===== src/rtl/dijkstra_pkg.sv =====
// Shared types and constants for the Dijkstra datapath: infinity encoding,
// command op codes, visited-bit polarity and the distance queue FSM states.
package dijkstra_pkg;

  localparam logic VISITED   = 1'b1;
  localparam logic UNVISITED = 1'b0;

  typedef enum logic [1:0] {
    OP_NOP   = 2'b00,
    OP_WRITE = 2'b01,
    OP_RELAX = 2'b10
  } op_code_e;

  typedef enum logic [1:0] {
    ST_IDLE = 2'b00,
    ST_SCAN = 2'b01,
    ST_DONE = 2'b10
  } queue_state_e;

  // All-ones value of the given width; callers cast down to their width.
  function automatic logic [31:0] infinity(input int unsigned width);
    logic [31:0] result;
    result = '0;
    for (int i = 0; i < 32; i++) begin
      if (i < int'(width)) result[i] = 1'b1;
    end
    return result;
  endfunction

endpackage


===== src/rtl/min_lane_reducer.sv =====
// Folds one scan beat of lanes into the running minimum. Visited and INFINITY
// entries are skipped; lanes are visited in ascending index order.
module min_lane_reducer
  import dijkstra_pkg::*;
#(
  parameter int LANES       = 2,
  parameter int INDEX_WIDTH = 3,
  parameter int VALUE_WIDTH = 8
) (
  input  logic [LANES*VALUE_WIDTH-1:0] lane_values,
  input  logic [LANES*INDEX_WIDTH-1:0] lane_indices,
  input  logic [LANES-1:0]             lane_visited,
  input  logic [VALUE_WIDTH-1:0]       best_value,
  input  logic [INDEX_WIDTH-1:0]       best_index,
  input  logic                         best_found,
  output logic [VALUE_WIDTH-1:0]       new_value,
  output logic [INDEX_WIDTH-1:0]       new_index,
  output logic                         new_found
);

  localparam logic [VALUE_WIDTH-1:0] INF = VALUE_WIDTH'(infinity(VALUE_WIDTH));

  logic [VALUE_WIDTH-1:0] cand;
  logic                   eligible;

  // Strict less-than: an equal value in a later lane never displaces the
  // current best, so ties resolve to the lowest index.
  always_comb begin
    new_value = best_value;
    new_index = best_index;
    new_found = best_found;
    cand      = '0;
    eligible  = 1'b0;
    for (int l = 0; l < LANES; l++) begin
      cand     = lane_values[l*VALUE_WIDTH +: VALUE_WIDTH];
      eligible = (lane_visited[l] != VISITED) && (cand != INF);
      if (eligible && (!new_found || (cand < new_value))) begin
        new_value = cand;
        new_index = lane_indices[l*INDEX_WIDTH +: INDEX_WIDTH];
        new_found = 1'b1;
      end
    end
  end

endmodule


===== src/rtl/distance_queue.sv =====
// Tentative-distance store for Dijkstra with write/relax commands and a
// multi-cycle minimum search over unvisited entries, SCAN_LANES per beat.
module distance_queue
  import dijkstra_pkg::*;
#(
  parameter int MAX_NODES    = 8,
  parameter int INDEX_WIDTH  = $clog2(MAX_NODES),
  parameter int VALUE_WIDTH  = 8,
  parameter int SCAN_LANES   = 2,
  parameter int SOURCE_INDEX = 0
) (
  input  logic                   clock,
  input  logic                   reset_n,
  input  logic                   clear,
  input  logic [INDEX_WIDTH-1:0] source,
  input  logic                   op_valid,
  output logic                   op_ready,
  input  logic [1:0]             op_code,
  input  logic [INDEX_WIDTH-1:0] op_index,
  input  logic [VALUE_WIDTH-1:0] op_value,
  output logic                   relax_updated,
  input  logic [INDEX_WIDTH-1:0] read_index,
  output logic [VALUE_WIDTH-1:0] read_value,
  input  logic [MAX_NODES-1:0]   visited_vector,
  input  logic                   find_req,
  output logic                   find_busy,
  output logic                   find_done,
  output logic [INDEX_WIDTH-1:0] min_index,
  output logic [VALUE_WIDTH-1:0] min_value,
  output logic                   min_empty,
  output logic [1:0]             fsm_state
);

  localparam int BEATS      = MAX_NODES / SCAN_LANES;
  localparam int BEAT_WIDTH = (BEATS > 1) ? $clog2(BEATS) : 1;
  localparam logic [VALUE_WIDTH-1:0] INF = VALUE_WIDTH'(infinity(VALUE_WIDTH));
  localparam logic [BEAT_WIDTH-1:0]  LAST_BEAT = BEAT_WIDTH'(BEATS - 1);

  queue_state_e state, state_next;

  logic [VALUE_WIDTH-1:0] entries [MAX_NODES];
  logic [BEAT_WIDTH-1:0]  beat;
  logic [VALUE_WIDTH-1:0] best_value;
  logic [INDEX_WIDTH-1:0] best_index;
  logic                   best_found;

  logic [SCAN_LANES*VALUE_WIDTH-1:0] lane_values;
  logic [SCAN_LANES*INDEX_WIDTH-1:0] lane_indices;
  logic [SCAN_LANES-1:0]             lane_visited;
  logic [INDEX_WIDTH-1:0]            lane_pos [SCAN_LANES];

  logic [VALUE_WIDTH-1:0] red_value;
  logic [INDEX_WIDTH-1:0] red_index;
  logic                   red_found;

  logic accept;
  logic relax_lower;
  logic scan_last;

  // Command handshake: a command transfers on a rising edge where op_valid and
  // op_ready are both high; the requester holds op_valid and the payload
  // stable until then. op_ready is high only in IDLE; clear blocks transfer.
  assign op_ready    = (state == ST_IDLE);
  assign accept      = op_valid && op_ready && !clear;
  assign relax_lower = (op_value < entries[op_index]);
  assign find_busy   = (state == ST_SCAN);
  assign find_done   = (state == ST_DONE);
  assign scan_last   = (state == ST_SCAN) && (beat == LAST_BEAT);
  assign fsm_state   = state;

  always_comb begin
    lane_values  = '0;
    lane_indices = '0;
    lane_visited = '0;
    for (int l = 0; l < SCAN_LANES; l++) begin
      lane_pos[l] = INDEX_WIDTH'(int'(beat) * SCAN_LANES + l);
      lane_values[l*VALUE_WIDTH +: VALUE_WIDTH]  = entries[lane_pos[l]];
      lane_indices[l*INDEX_WIDTH +: INDEX_WIDTH] = lane_pos[l];
      lane_visited[l] = visited_vector[lane_pos[l]];
    end
  end

  min_lane_reducer #(
    .LANES      (SCAN_LANES),
    .INDEX_WIDTH(INDEX_WIDTH),
    .VALUE_WIDTH(VALUE_WIDTH)
  ) u_reducer (
    .lane_values (lane_values),
    .lane_indices(lane_indices),
    .lane_visited(lane_visited),
    .best_value  (best_value),
    .best_index  (best_index),
    .best_found  (best_found),
    .new_value   (red_value),
    .new_index   (red_index),
    .new_found   (red_found)
  );

  always_ff @(posedge clock or negedge reset_n) begin
    if (!reset_n) state <= ST_IDLE;
    else          state <= state_next;
  end

  always_comb begin
    state_next = state;
    case (state)
      ST_IDLE: if (find_req) state_next = ST_SCAN;
      ST_SCAN: if (beat == LAST_BEAT) state_next = ST_DONE;
      ST_DONE: state_next = ST_IDLE;
      default: state_next = ST_IDLE;
    endcase
    if (clear) state_next = ST_IDLE;
  end

  always_ff @(posedge clock or negedge reset_n) begin
    if (!reset_n) begin
      for (int i = 0; i < MAX_NODES; i++) begin
        entries[i] <= (i == SOURCE_INDEX) ? '0 : INF;
      end
    end else if (clear) begin
      for (int i = 0; i < MAX_NODES; i++) begin
        entries[i] <= (INDEX_WIDTH'(i) == source) ? '0 : INF;
      end
    end else if (accept) begin
      case (op_code_e'(op_code))
        OP_WRITE: entries[op_index] <= op_value;
        OP_RELAX: if (relax_lower) entries[op_index] <= op_value;
        default:  ;
      endcase
    end
  end

  always_ff @(posedge clock or negedge reset_n) begin
    if (!reset_n) begin
      read_value    <= '0;
      relax_updated <= 1'b0;
    end else begin
      read_value    <= entries[read_index];
      relax_updated <= accept && (op_code == OP_RELAX) && relax_lower;
    end
  end

  always_ff @(posedge clock or negedge reset_n) begin
    if (!reset_n) begin
      beat       <= '0;
      best_value <= INF;
      best_index <= '0;
      best_found <= 1'b0;
      min_index  <= '0;
      min_value  <= INF;
      min_empty  <= 1'b1;
    end else if (!clear) begin
      if ((state == ST_IDLE) && find_req) begin
        beat       <= '0;
        best_value <= INF;
        best_index <= '0;
        best_found <= 1'b0;
      end else if (state == ST_SCAN) begin
        beat       <= beat + BEAT_WIDTH'(1);
        best_value <= red_value;
        best_index <= red_index;
        best_found <= red_found;
      end
      // Result lands on the edge entering DONE so it is valid with find_done.
      if (scan_last) begin
        min_index <= red_found ? red_index : '0;
        min_value <= red_found ? red_value : INF;
        min_empty <= !red_found;
      end
    end
  end

endmodule


===== config.mk =====
export PLATFORM = asap7
export DESIGN_NAME = distance_queue
export DESIGN_NICKNAME = d
export VERILOG_FILES = /design/src/rtl/dijkstra_pkg.sv /design/src/rtl/min_lane_reducer.sv /design/src/rtl/distance_queue.sv
export SDC_FILE = /design/constraint.sdc
export NUM_CORES = 1
export LEC_CHECK = 0
export BUFFER_PORTS_ARGS = -buffer_cell BUFx2_ASAP7_75t_R
export CAP_MARGIN = 0
export CORE_AREA = 1 1 17.1 29.3
export CORNER = BC
export CTS_CLUSTER_SIZE = 28
export DETAILED_ROUTE_END_ITERATION = 16
export DIE_AREA = 0 0 18.1 30.3
export GPL_ROUTABILITY_DRIVEN = 1
export PLACE_DENSITY = 0.54
export SETUP_SLACK_MARGIN = 5.0
export SLEW_MARGIN = 10
export SYNTH_ARGS = -nofsm -noshare
export SYNTH_HDL_FRONTEND = slang
export SYNTH_SLANG_ARGS = --single-unit

===== constraint.sdc =====
# times in ps, capacitances in fF
create_clock -name clock -period 475 [get_ports clock]
set_clock_uncertainty 15 [all_clocks]
set_input_delay 47.5 -clock clock [delete_from_list [all_inputs] [get_ports clock]]
set_output_delay 47.5 -clock clock [all_outputs]
set_load 3 [all_outputs]

==> out/metrics.yaml, run 1 <==
global_routing:
  grt_first_pass_wirelength_mm: 4.91
  grt_pass1_vias: 7812
  grt_max_degree: 60
  grt-ovfl-total: 0
  track_usage: 0.0753
setup_path:
  worst_ep_arrival_time_ps: 478
  critical-path-top-delay-family: "compound AO/OA/AOI/OAI gates"
  end_kind: "flip-flop"
  worstPathRequired_ps: 491
  path_class: "flip-flop to flip-flop"
  startpoint_type: "flip-flop"
  critPathMaxStageDelay_ps: 43
  cp_max_fo: 37
  critPathSlowestCell: "DFFASRHQNx1"
  critPathBufInv: 3
  crit_chain: "BUFx10 -> NAND2x1 -> OA211x2 -> AO21x1 -> AO22x1 -> AO32x1 -> AO221x2 -> BUFx6f -> AND3x1 -> OR4x1 -> OR2x2 -> OR5x1 -> OA211x2 -> BUFx6f -> OA31x2 -> OAI22x1"
detailed_routing:
  post-route-drc-count: 0
  drt_wl_total_mm: 3.45
  vias: 8661
  vias_per_cell: 7.22
  post_drt_wl_per_cell_um: 2.87
  ant_nets: 0
  drtIter0Drc: 210
  first_pass_iters: 4
logic_synthesis:
  yosysTopAreaCell: "DFFASRHQNx1"
  ys_seq_elements: 101
  postSynthAreaPerCell_um2: 0.133
  synth_warnings: 1
  ys.flop_type: "DFFASRHQNx1"
  syn_inst: 839
  synthTopCellsByArea: "DFFASRHQNx1 34%, AO21x1 7.0%, AOI22x1 6.3%"
  synthArstFlopShare: 1.00
  synth_top_area_share: 0.343
  seq_area_frac_synth: 0.343
  synth.distinct_cells: 44
  synth_common_cells: "108 x INVx1, 101 x DFFASRHQNx1, 90 x AO21x1"
  yosysMostFrequentCell: "INVx1"
  synth_area_um2: 112
floorplan:
  io-pin-count: 58
  die-width_um: 18.1
  initial_core_util: 0.248
  coreArea_um2: 450
  die_h_um: 30.3
  fp-row-count: 104
  die_area_um2: 548
finish:
  diodes: 0
  drive_gt1_frac: 0.342
  fill_cells: 2154
  areaGrowthSynthToFinish_pct: 15.0
  fin_nets: 1018
  utilization: 0.285
power_and_ir_drop:
  internal-power_mw: 1.08
  switchingPower_uw: 872
  power_density_nw_per_um2: 15200
  seqPwrFrac: 0.247
  p_total_mw: 1.95
  power_frac_clock: 0.128
  pwr-share-comb: 0.625
  p_leak_nw: 62.4
  max-vdd-ir-drop_v: 0.00536
  swShare: 0.448
sta:
  drv_slew: 0
  final.setup.tns_ps: 0
  setup_viol: 0
  fmax_mhz: 2160
  slew_headroom: 0.417
  worst_slew_pin_slew_ps: 186
  post-route-period-util: 0.973
  rsz0062_at_grt: "false"
  hold_viol: 0
  fin_crit_ps: 462
clocking:
  numCtsBuffers: 9
  htreeDepth: 3
  insertion_delay_ps: 47
  clkTransAtPathRegs_ps: 17
  cts_tree: "built"
  clk_path_buf_depth: 2
  root_buffer: "BUFx8"
  numClockSinks: 101
placement:
  port_buffers: 57
  dpl.hpwl_mm: 2.74
  gp_congestion: 0.659
flow_run:
  cap_violations: 0
hold_path:
  min_path_type: "input port to asynchronous set/reset pin"
status:
  status: "finished clean"
-- stage by stage --
| step | setup WS [ps] | cells | hold WS [ps] | cell area (um2) |
|---|---|---|---|---|
| after global routing | 5.71 | 1199 | 2.35 | 128 |
| after detailed placement | 13.3 | 1178 | 23.8 | 125 |
| final | 12.9 | 1199 | 2.88 | 128 |
| after CTS | 9.60 | 1195 | 4.42 | 128 |
| after floorplan | 37.8 | 939 | 6.71 | 116 |
| after global placement | 13.7 | 1178 | 23.6 | 125 |
-- power groups by stage --
stage | clock network (mW) | logic [mW] | registers, mW
after floorplan | 0 | 1.04 | 0.466
after global placement | 0 | 1.17 | 0.486
after detailed placement | 0 | 1.18 | 0.486
after CTS | 0.253 | 1.18 | 0.479
after global routing | 0.263 | 1.26 | 0.484
final | 0.250 | 1.22 | 0.480
-- kinds of logic after synthesis --
kind of cell / count (synthesis) / share of synthesized area
flops: 101 / 0.343
fa+ha+maj: 7 / 0.00822
buf+inv: 165 / 0.0864
simple gates: 215 / 0.179
compound gates: 344 / 0.375
xor+xnor: 6 / 0.00861
other cells: 1 / 0.000391
-- path summary, 6_finish.rpt --
check | startpoint | endpoint | slack (ps) | depth (start not counted)
hold / removal | reset_n | entries[58]$_DFFE_PN0P_ | 3 | 2
setup reg to reg | beat[1]$_DFFE_PN0P_ | best_index[2]$_DFFE_PN0P_ | 13 | 16
setup / recovery | beat[1]$_DFFE_PN0P_ | best_index[2]$_DFFE_PN0P_ | 13 | 16
min in group clock | op_code[0] | relax_updated$_DFF_PN0_ | 9 | 3
hold reg to reg | min_index[2]$_DFFE_PN0P_ | min_index[2]$_DFFE_PN0P_ | 24 | 1
max in group asynchronous | reset_n | best_value[1]$_DFFE_PN1P_ | 289 | 3
-- cell type report --
| class | count | area, um2 | area share |
|---|---|---|---|
| flip-flops and latches | 101 | 38.3 | 0.298 |
| multi-input cells | 573 | 63.9 | 0.497 |
| tie cells | 101 | 4.42 | 0.0344 |
| well taps | 208 | 6.07 | 0.0472 |
| repair buffers | 91 | 7.71 | 0.0600 |
| clock inverters | 6 | 1.52 | 0.0118 |
| inverters | 109 | 4.78 | 0.0372 |
| clock buffers | 10 | 1.81 | 0.0141 |
-- cells in the final DEF (no fill, tap or decap), types with 4 or more instances in the layout --
cell         netlist  routed
DFFASRHQNx1      101     101
NAND3x1            4       4
OR4x1              5       5
AOI21x1            4       4
OR2x2             31      31
NOR3x1             6       6
XNOR2x2            5       5
NAND2x1           64      64
OA22x2            37      37
OAI21x1           19      19
INVx1            108     108
BUFx6f             4       8
AO21x1            90      89
TIEHIx1            1     101
AND2x2            21      21
OAI22x1            7       7
AO22x1             7       7
MAJx2              7       7
BUFx8              0       9
OA211x2           57      58
OA21x2            41      41
BUFx3              2      25
OA31x2            14      14
AND4x1            11      11
AOI22x1           48      48
NOR2x1            26      26
AND3x1            16      16
BUFx2             46      57
OR3x1             25      25
OA33x2             5       5
-- sequential cells by signal (all words and copies together), names as in the netlist, 2 cells and up --
signal	cells
beat	2
best_index	3
best_value	8
entries	64
fsm_state	2
min_index	3
min_value	8
read_value	8
-- what timing repair did --
action	4_1_cts	5_1_grt
hold buffers	1	0
resized for setup	0	3
setup buffers	0	3
endpoints found under the hold margin	13	0
endpoints found under the setup margin	0	15
-- per-layer routing --
metal  vias up  routed length (um)  GRT usage
M7           -                   2   0.000401
M6           2                   0          0
M5           2                 217     0.0396
M4          90                 181     0.0120
M3         410                1950      0.171
M2        4957                1100      0.140
M1        3200                   -          -
Power figures use the tool's default switching activity.
==> inputs of run 2 (changes only) <==
--- a/config.mk
+++ b/config.mk
@@ -14,8 +14,8 @@
 export DIE_AREA = 0 0 18.1 30.3
 export GPL_ROUTABILITY_DRIVEN = 1
 export PLACE_DENSITY = 0.54
+export RECOVER_POWER = 50
 export SETUP_SLACK_MARGIN = 5.0
-export SLEW_MARGIN = 10
 export SYNTH_ARGS = -nofsm -noshare
 export SYNTH_HDL_FRONTEND = slang
 export SYNTH_SLANG_ARGS = --single-unit
==> out/metrics.yaml, run 2 (synthesis results as in run 1) <==
floorplan:
  die_h_um: 30.3
  initial_core_util: 0.248
  io-pin-count: 58
  coreArea_um2: 450
  die_area_um2: 548
  die-width_um: 18.1
  fp-row-count: 104
detailed_routing:
  drtIter0Drc: 198
  post-route-drc-count: 0
  m2_length_mm: 1.10
  vias_per_cell: 7.25
  post_drt_wl_per_cell_um: 2.88
  m4WireLength_um: 176
  vias: 8689
  first_pass_iters: 4
  wl_m3_mm: 1.95
  drt_wl_total_mm: 3.45
  ant_nets: 0
setup_path:
  critPathSlowestCell: "DFFASRHQNx1"
  crit_chain: "BUFx10 -> NAND2x1 -> OA211x2 -> AO21x1 -> AO22x1 -> AO32x1 -> AO221x2 -> BUFx6f -> AND3x1 -> OR4x1 -> OR2x2 -> OR5x1 -> OA211x2 -> BUFx6f -> OA31x2 -> OAI22x1"
  rr_startpoint: "beat[1]$_DFFE_PN0P_"
  worst_ep_arrival_time_ps: 478
  critPathMaxStageDelay_ps: 43
  cp_max_fo: 37
  regToRegSetupSlack_ps: 14
  path_class: "flip-flop to flip-flop"
  end_kind: "flip-flop"
  rr_endpoint: "best_index[2]$_DFFE_PN0P_"
  r2r_cells: 16
  worstPathRequired_ps: 492
  startpoint_type: "flip-flop"
clocking:
  insertion_delay_ps: 47
  htreeDepth: 3
  clkTransAtPathRegs_ps: 17
  root_buffer: "BUFx8"
  cts_tree: "built"
  numClockSinks: 101
  numCtsBuffers: 9
  clk_path_buf_depth: 2
global_routing:
  grt_max_degree: 60
  grt_pass1_vias: 7812
  grt_first_pass_wirelength_mm: 4.91
  grt-ovfl-total: 0
  track_usage: 0.0753
sta:
  hold_viol: 0
  post-route-period-util: 0.971
  slew_headroom: 0.152
  drv_slew: 0
  fin_crit_ps: 461
  worst_slew_pin_slew_ps: 271
  fmax_mhz: 2170
  rsz0062_at_grt: "false"
  final.setup.tns_ps: 0
  setup_viol: 0
status:
  status: "finished clean"
finish:
  final_cell_area_um2: 128
  layout_commonest_cell: "INVx1"
  drive_gt1_frac: 0.342
  regMostFlops: "entries"
  final_cell_mix: "108 x INVx1, 101 x DFFASRHQNx1, 101 x TIEHIx1"
  largest_reg_flops: 64
  areaGrowthSynthToFinish_pct: 14.9
  fill_cells: 2154
  fin_nets: 1018
  diodes: 0
hold_path:
  min_path_cells: 3
  min_path_type: "input port to flip-flop"
  holdCritStartpoint: "op_code[0]"
  hold_path_end: "relax_updated$_DFF_PN0_"
placement:
  port_buffers: 57
  placed_cell_area_um2: 125
  gp_congestion: 0.659
  dpl.hpwl_mm: 2.74
power_and_ir_drop:
  max-vdd-ir-drop_v: 0.00536
  p_total_mw: 1.95
  p_leak_nw: 62.3
  power_density_nw_per_um2: 15200
flow_run:
  cap_violations: 0
## run 2: changes by cell type in the layout (fill, tap and decap cells not counted)
cell,before,now
BUFx3,25,23
BUFx2,57,60
BUFx6f,8,7
## run 2: final cells by class
| cell class | count | area, um2 | share of cell area |
|---|---|---|---|
| clock buffer | 10 | 1.81 | 0.0141 |
| clock inverter | 6 | 1.52 | 0.0118 |
| inverter | 109 | 4.78 | 0.0373 |
| multi-input combinational | 573 | 63.9 | 0.498 |
| sequential | 101 | 38.3 | 0.298 |
| tap | 208 | 6.07 | 0.0472 |
| tie | 101 | 4.42 | 0.0344 |
| timing repair buffer | 91 | 7.61 | 0.0593 |
## run 2: power by group
part	internal, mW	switching, mW
registers	0.391	0.0893
logic	0.571	0.645
clock network	0.113	0.137
total	1.07	0.871
## run 2: worst max path at each step
| stage | from | endpoint | slack, ps | depth (start not counted) |
|---|---|---|---|---|
| after CTS | beat[1]$_DFFE_PN0P_ | best_index[2]$_DFFE_PN0P_ | 10 | 16 |
| after global placement | beat[1]$_DFFE_PN0P_ | best_index[2]$_DFFE_PN0P_ | 14 | 16 |
| after global routing | beat[1]$_DFFE_PN0P_ | best_index[2]$_DFFE_PN0P_ | 6 | 16 |
| after detailed placement | beat[1]$_DFFE_PN0P_ | best_index[2]$_DFFE_PN0P_ | 13 | 16 |
| final | beat[1]$_DFFE_PN0P_ | best_index[2]$_DFFE_PN0P_ | 14 | 16 |
| after floorplan | beat[1]$_DFFE_PN0P_ | min_value[3]$_DFFE_PN1P_ | 38 | 18 |
## run 2: critical path: cells and delay by family, from the launching register on
kind | cells | cell delay [ps]
and+or+nand+nor | 5 | 105
buffers and inverters | 3 | 65
DFF | 1 | 43
AOI/OAI and AO/OA | 8 | 199
## run 2: through the flow
step | hold WS, ps | instances | utilization | setup slack [ps]
3_5_place_dp | 23.8 | 1178 | 0.277 | 13.3
2_1_floorplan | 6.71 | 939 | - | 37.8
4_1_cts | 4.42 | 1195 | 0.284 | 9.60
6_report | 8.52 | 1199 | 0.285 | 13.6
5_1_grt | 6.97 | 1199 | 0.285 | 5.71
3_3_place_gp | 23.6 | 1178 | 0.277 | 13.7
## run 2: metal layers
layer  part of all wire  global-route usage  up-vias
M5                0.063              0.0396        2
M1                    -                   -     3200
M7              0.00058            0.000401        -
M4                0.051              0.0120       86
M2                 0.32               0.140     4988
M6                    0                   0        2
M3                 0.57               0.171      411
## run 2: timing repair
action	in CTS	in global routing
setup buffers	0	3
hold buffers	1	0
endpoints found under the setup margin	0	15
endpoints found under the hold margin	13	0
gates resized for setup	0	3
==> inputs of run 3 (changes only) <==
--- a/config.mk
+++ b/config.mk
@@ -6,14 +6,14 @@
 export NUM_CORES = 1
 export LEC_CHECK = 0
 export BUFFER_PORTS_ARGS = -buffer_cell BUFx2_ASAP7_75t_R
-export CAP_MARGIN = 0
-export CORE_AREA = 1 1 17.1 29.3
+export CORE_AREA = 1 1 13.1 22.2
 export CORNER = BC
+export CTS_BUF_LIST = BUFx2_ASAP7_75t_R
 export CTS_CLUSTER_SIZE = 28
 export DETAILED_ROUTE_END_ITERATION = 16
-export DIE_AREA = 0 0 18.1 30.3
+export DIE_AREA = 0 0 14.1 23.2
 export GPL_ROUTABILITY_DRIVEN = 1
-export PLACE_DENSITY = 0.54
+export PLACE_DENSITY = 0.75
 export RECOVER_POWER = 50
 export SETUP_SLACK_MARGIN = 5.0
 export SYNTH_ARGS = -nofsm -noshare
==> out/metrics.yaml, run 3 (synthesis results as in run 1) <==
status:
  status: "finished clean"
setup_path:
  path_class: "flip-flop to flip-flop"
  end_kind: "flip-flop"
  worstPathRequired_ps: 502
  worst_ep_arrival_time_ps: 490
  startpoint_type: "flip-flop"
  cp_max_fo: 19
finish:
  fin_nets: 1023
  seq_area_um2: 38.3
  layout_commonest_cell: "INVx1"
  largest_reg_flops: 64
  final_cells: 1152
  final_cell_mix: "108 x INVx1, 101 x DFFASRHQNx1, 101 x TIEHIx1"
  final_cell_area_um2: 125
  utilization: 0.493
  diodes: 0
  fill_cells: 1368
  regMostFlops: "entries"
  drive_gt1_frac: 0.345
  areaGrowthSynthToFinish_pct: 11.9
  multi_input_area_um2: 63.9
detailed_routing:
  vias: 8866
  vias_per_cell: 7.70
  top_layer: "M7"
  drt_wl_total_mm: 3.09
  wl_m3_mm: 1.76
  ant_nets: 0
  m4WireLength_um: 242
  post-route-drc-count: 0
  post_drt_wl_per_cell_um: 2.68
  drtIter0Drc: 280
  m2_length_um: 861
  first_pass_iters: 4
floorplan:
  die-width_um: 14.1
  io-pin-count: 58
  coreArea_um2: 254
  initial_core_util: 0.441
  fp-row-count: 78
  die_h_um: 23.2
  die_area_um2: 327
global_routing:
  grt_pass1_vias: 7749
  grt_first_pass_wirelength_mm: 4.43
  track_usage: 0.113
  grt_max_degree: 60
  grt-ovfl-total: 0
power_and_ir_drop:
  p_total_mw: 1.84
  max-vdd-ir-drop_v: 0.00402
  p_leak_nw: 61.2
  power_density_nw_per_um2: 14700
sta:
  fin_crit_ps: 463
  rsz0062_at_grt: "false"
  fmax_mhz: 2160
  drv_slew: 0
  worst_slew_pin_slew_ps: 211
  final.setup.tns_ps: 0
  layout_setup_ws_ps: 11.7
  holdWs_ps: 6.42
  post-route-period-util: 0.975
  hold_viol: 0
  setup_viol: 0
  slew_headroom: 0.341
placement:
  place_ws_ps: 10.7
  placed_cell_area_um2: 122
  port_buffers: 57
  gp_congestion: 0.677
  post-place-cells: 1121
  dpl.hpwl_mm: 2.39
clocking:
  clk_path_buf_depth: 2
  root_buffer: "BUFx2"
  numCtsBuffers: 9
  htreeDepth: 3
  cts_tree: "built"
  numClockSinks: 101
  insertion_delay_ps: 57
  clkTransAtPathRegs_ps: 37
hold_path:
  min_path_type: "input port to flip-flop"
flow_run:
  cap_violations: 0
[run 3: worst paths after layout]
path / from / to / slack [ps] / cells past startpoint
max: beat[1]$_DFFE_PN0P_ / best_index[2]$_DFFE_PN0P_ / 12 / 17
min: op_value[3] / entries[35]$_DFFE_PN1P_ / 6 / 3
max reg2reg: beat[1]$_DFFE_PN0P_ / best_index[2]$_DFFE_PN0P_ / 12 / 17
min reg2reg: entries[58]$_DFFE_PN0P_ / entries[58]$_DFFE_PN0P_ / 24 / 1
max in group asynchronous: reset_n / entries[18]$_DFFE_PN1P_ / 248 / 4
min in group asynchronous: reset_n / min_index[2]$_DFFE_PN0P_ / 31 / 3
[run 3: final cells by class]
| class | instances | share of cell area |
|---|---|---|
| multi-input combinational | 573 | 0.511 |
| clock buffer | 9 | 0.00525 |
| sequential | 101 | 0.306 |
| inverter | 109 | 0.0383 |
| tap | 156 | 0.0364 |
| timing repair buffer | 96 | 0.0634 |
| tie | 101 | 0.0353 |
| clock inverter | 7 | 0.00408 |
[run 3: per-layer routing]
layer	track usage	vias to the layer above
M1	-	3210
M2	0.198	4899
M3	0.263	617
M4	0.0219	123
M5	0.0594	9
M6	0.000780	8
M7	0.00551	-
[run 3: worst max-delay path: stages (launching register included)]
cell and delay [ps]:
DFFASRHQNx1 47, BUFx6f 18, BUFx6f 18, BUFx3 19, OA211x2 25, OA21x2 18
OA33x2 25, AO32x1 23, AO221x2 32, BUFx6f 21, AND3x1 15, OR4x1 28
OR2x2 17, OR5x1 35, OA211x2 33, BUFx6f 20, OA31x2 20, OAI22x1 12
[run 3: report_power, final]
part           switching [mW]  internal, mW  leakage, nW
registers              0.0882         0.390         12.3
clock network           0.113        0.0340        0.734
logic                   0.642         0.574         48.3
[run 3: repair_timing]
| item | CTS | global route |
|---|---|---|
| hold endpoints to repair | 24 | 1 |
| setup buffers | 3 | 1 |
| endpoints found under the setup margin | 2 | 16 |
| hold buffers | 5 | 1 |
| pin swaps | 1 | 1 |
| cloned | 0 | 5 |
| resized for setup | 0 | 7 |
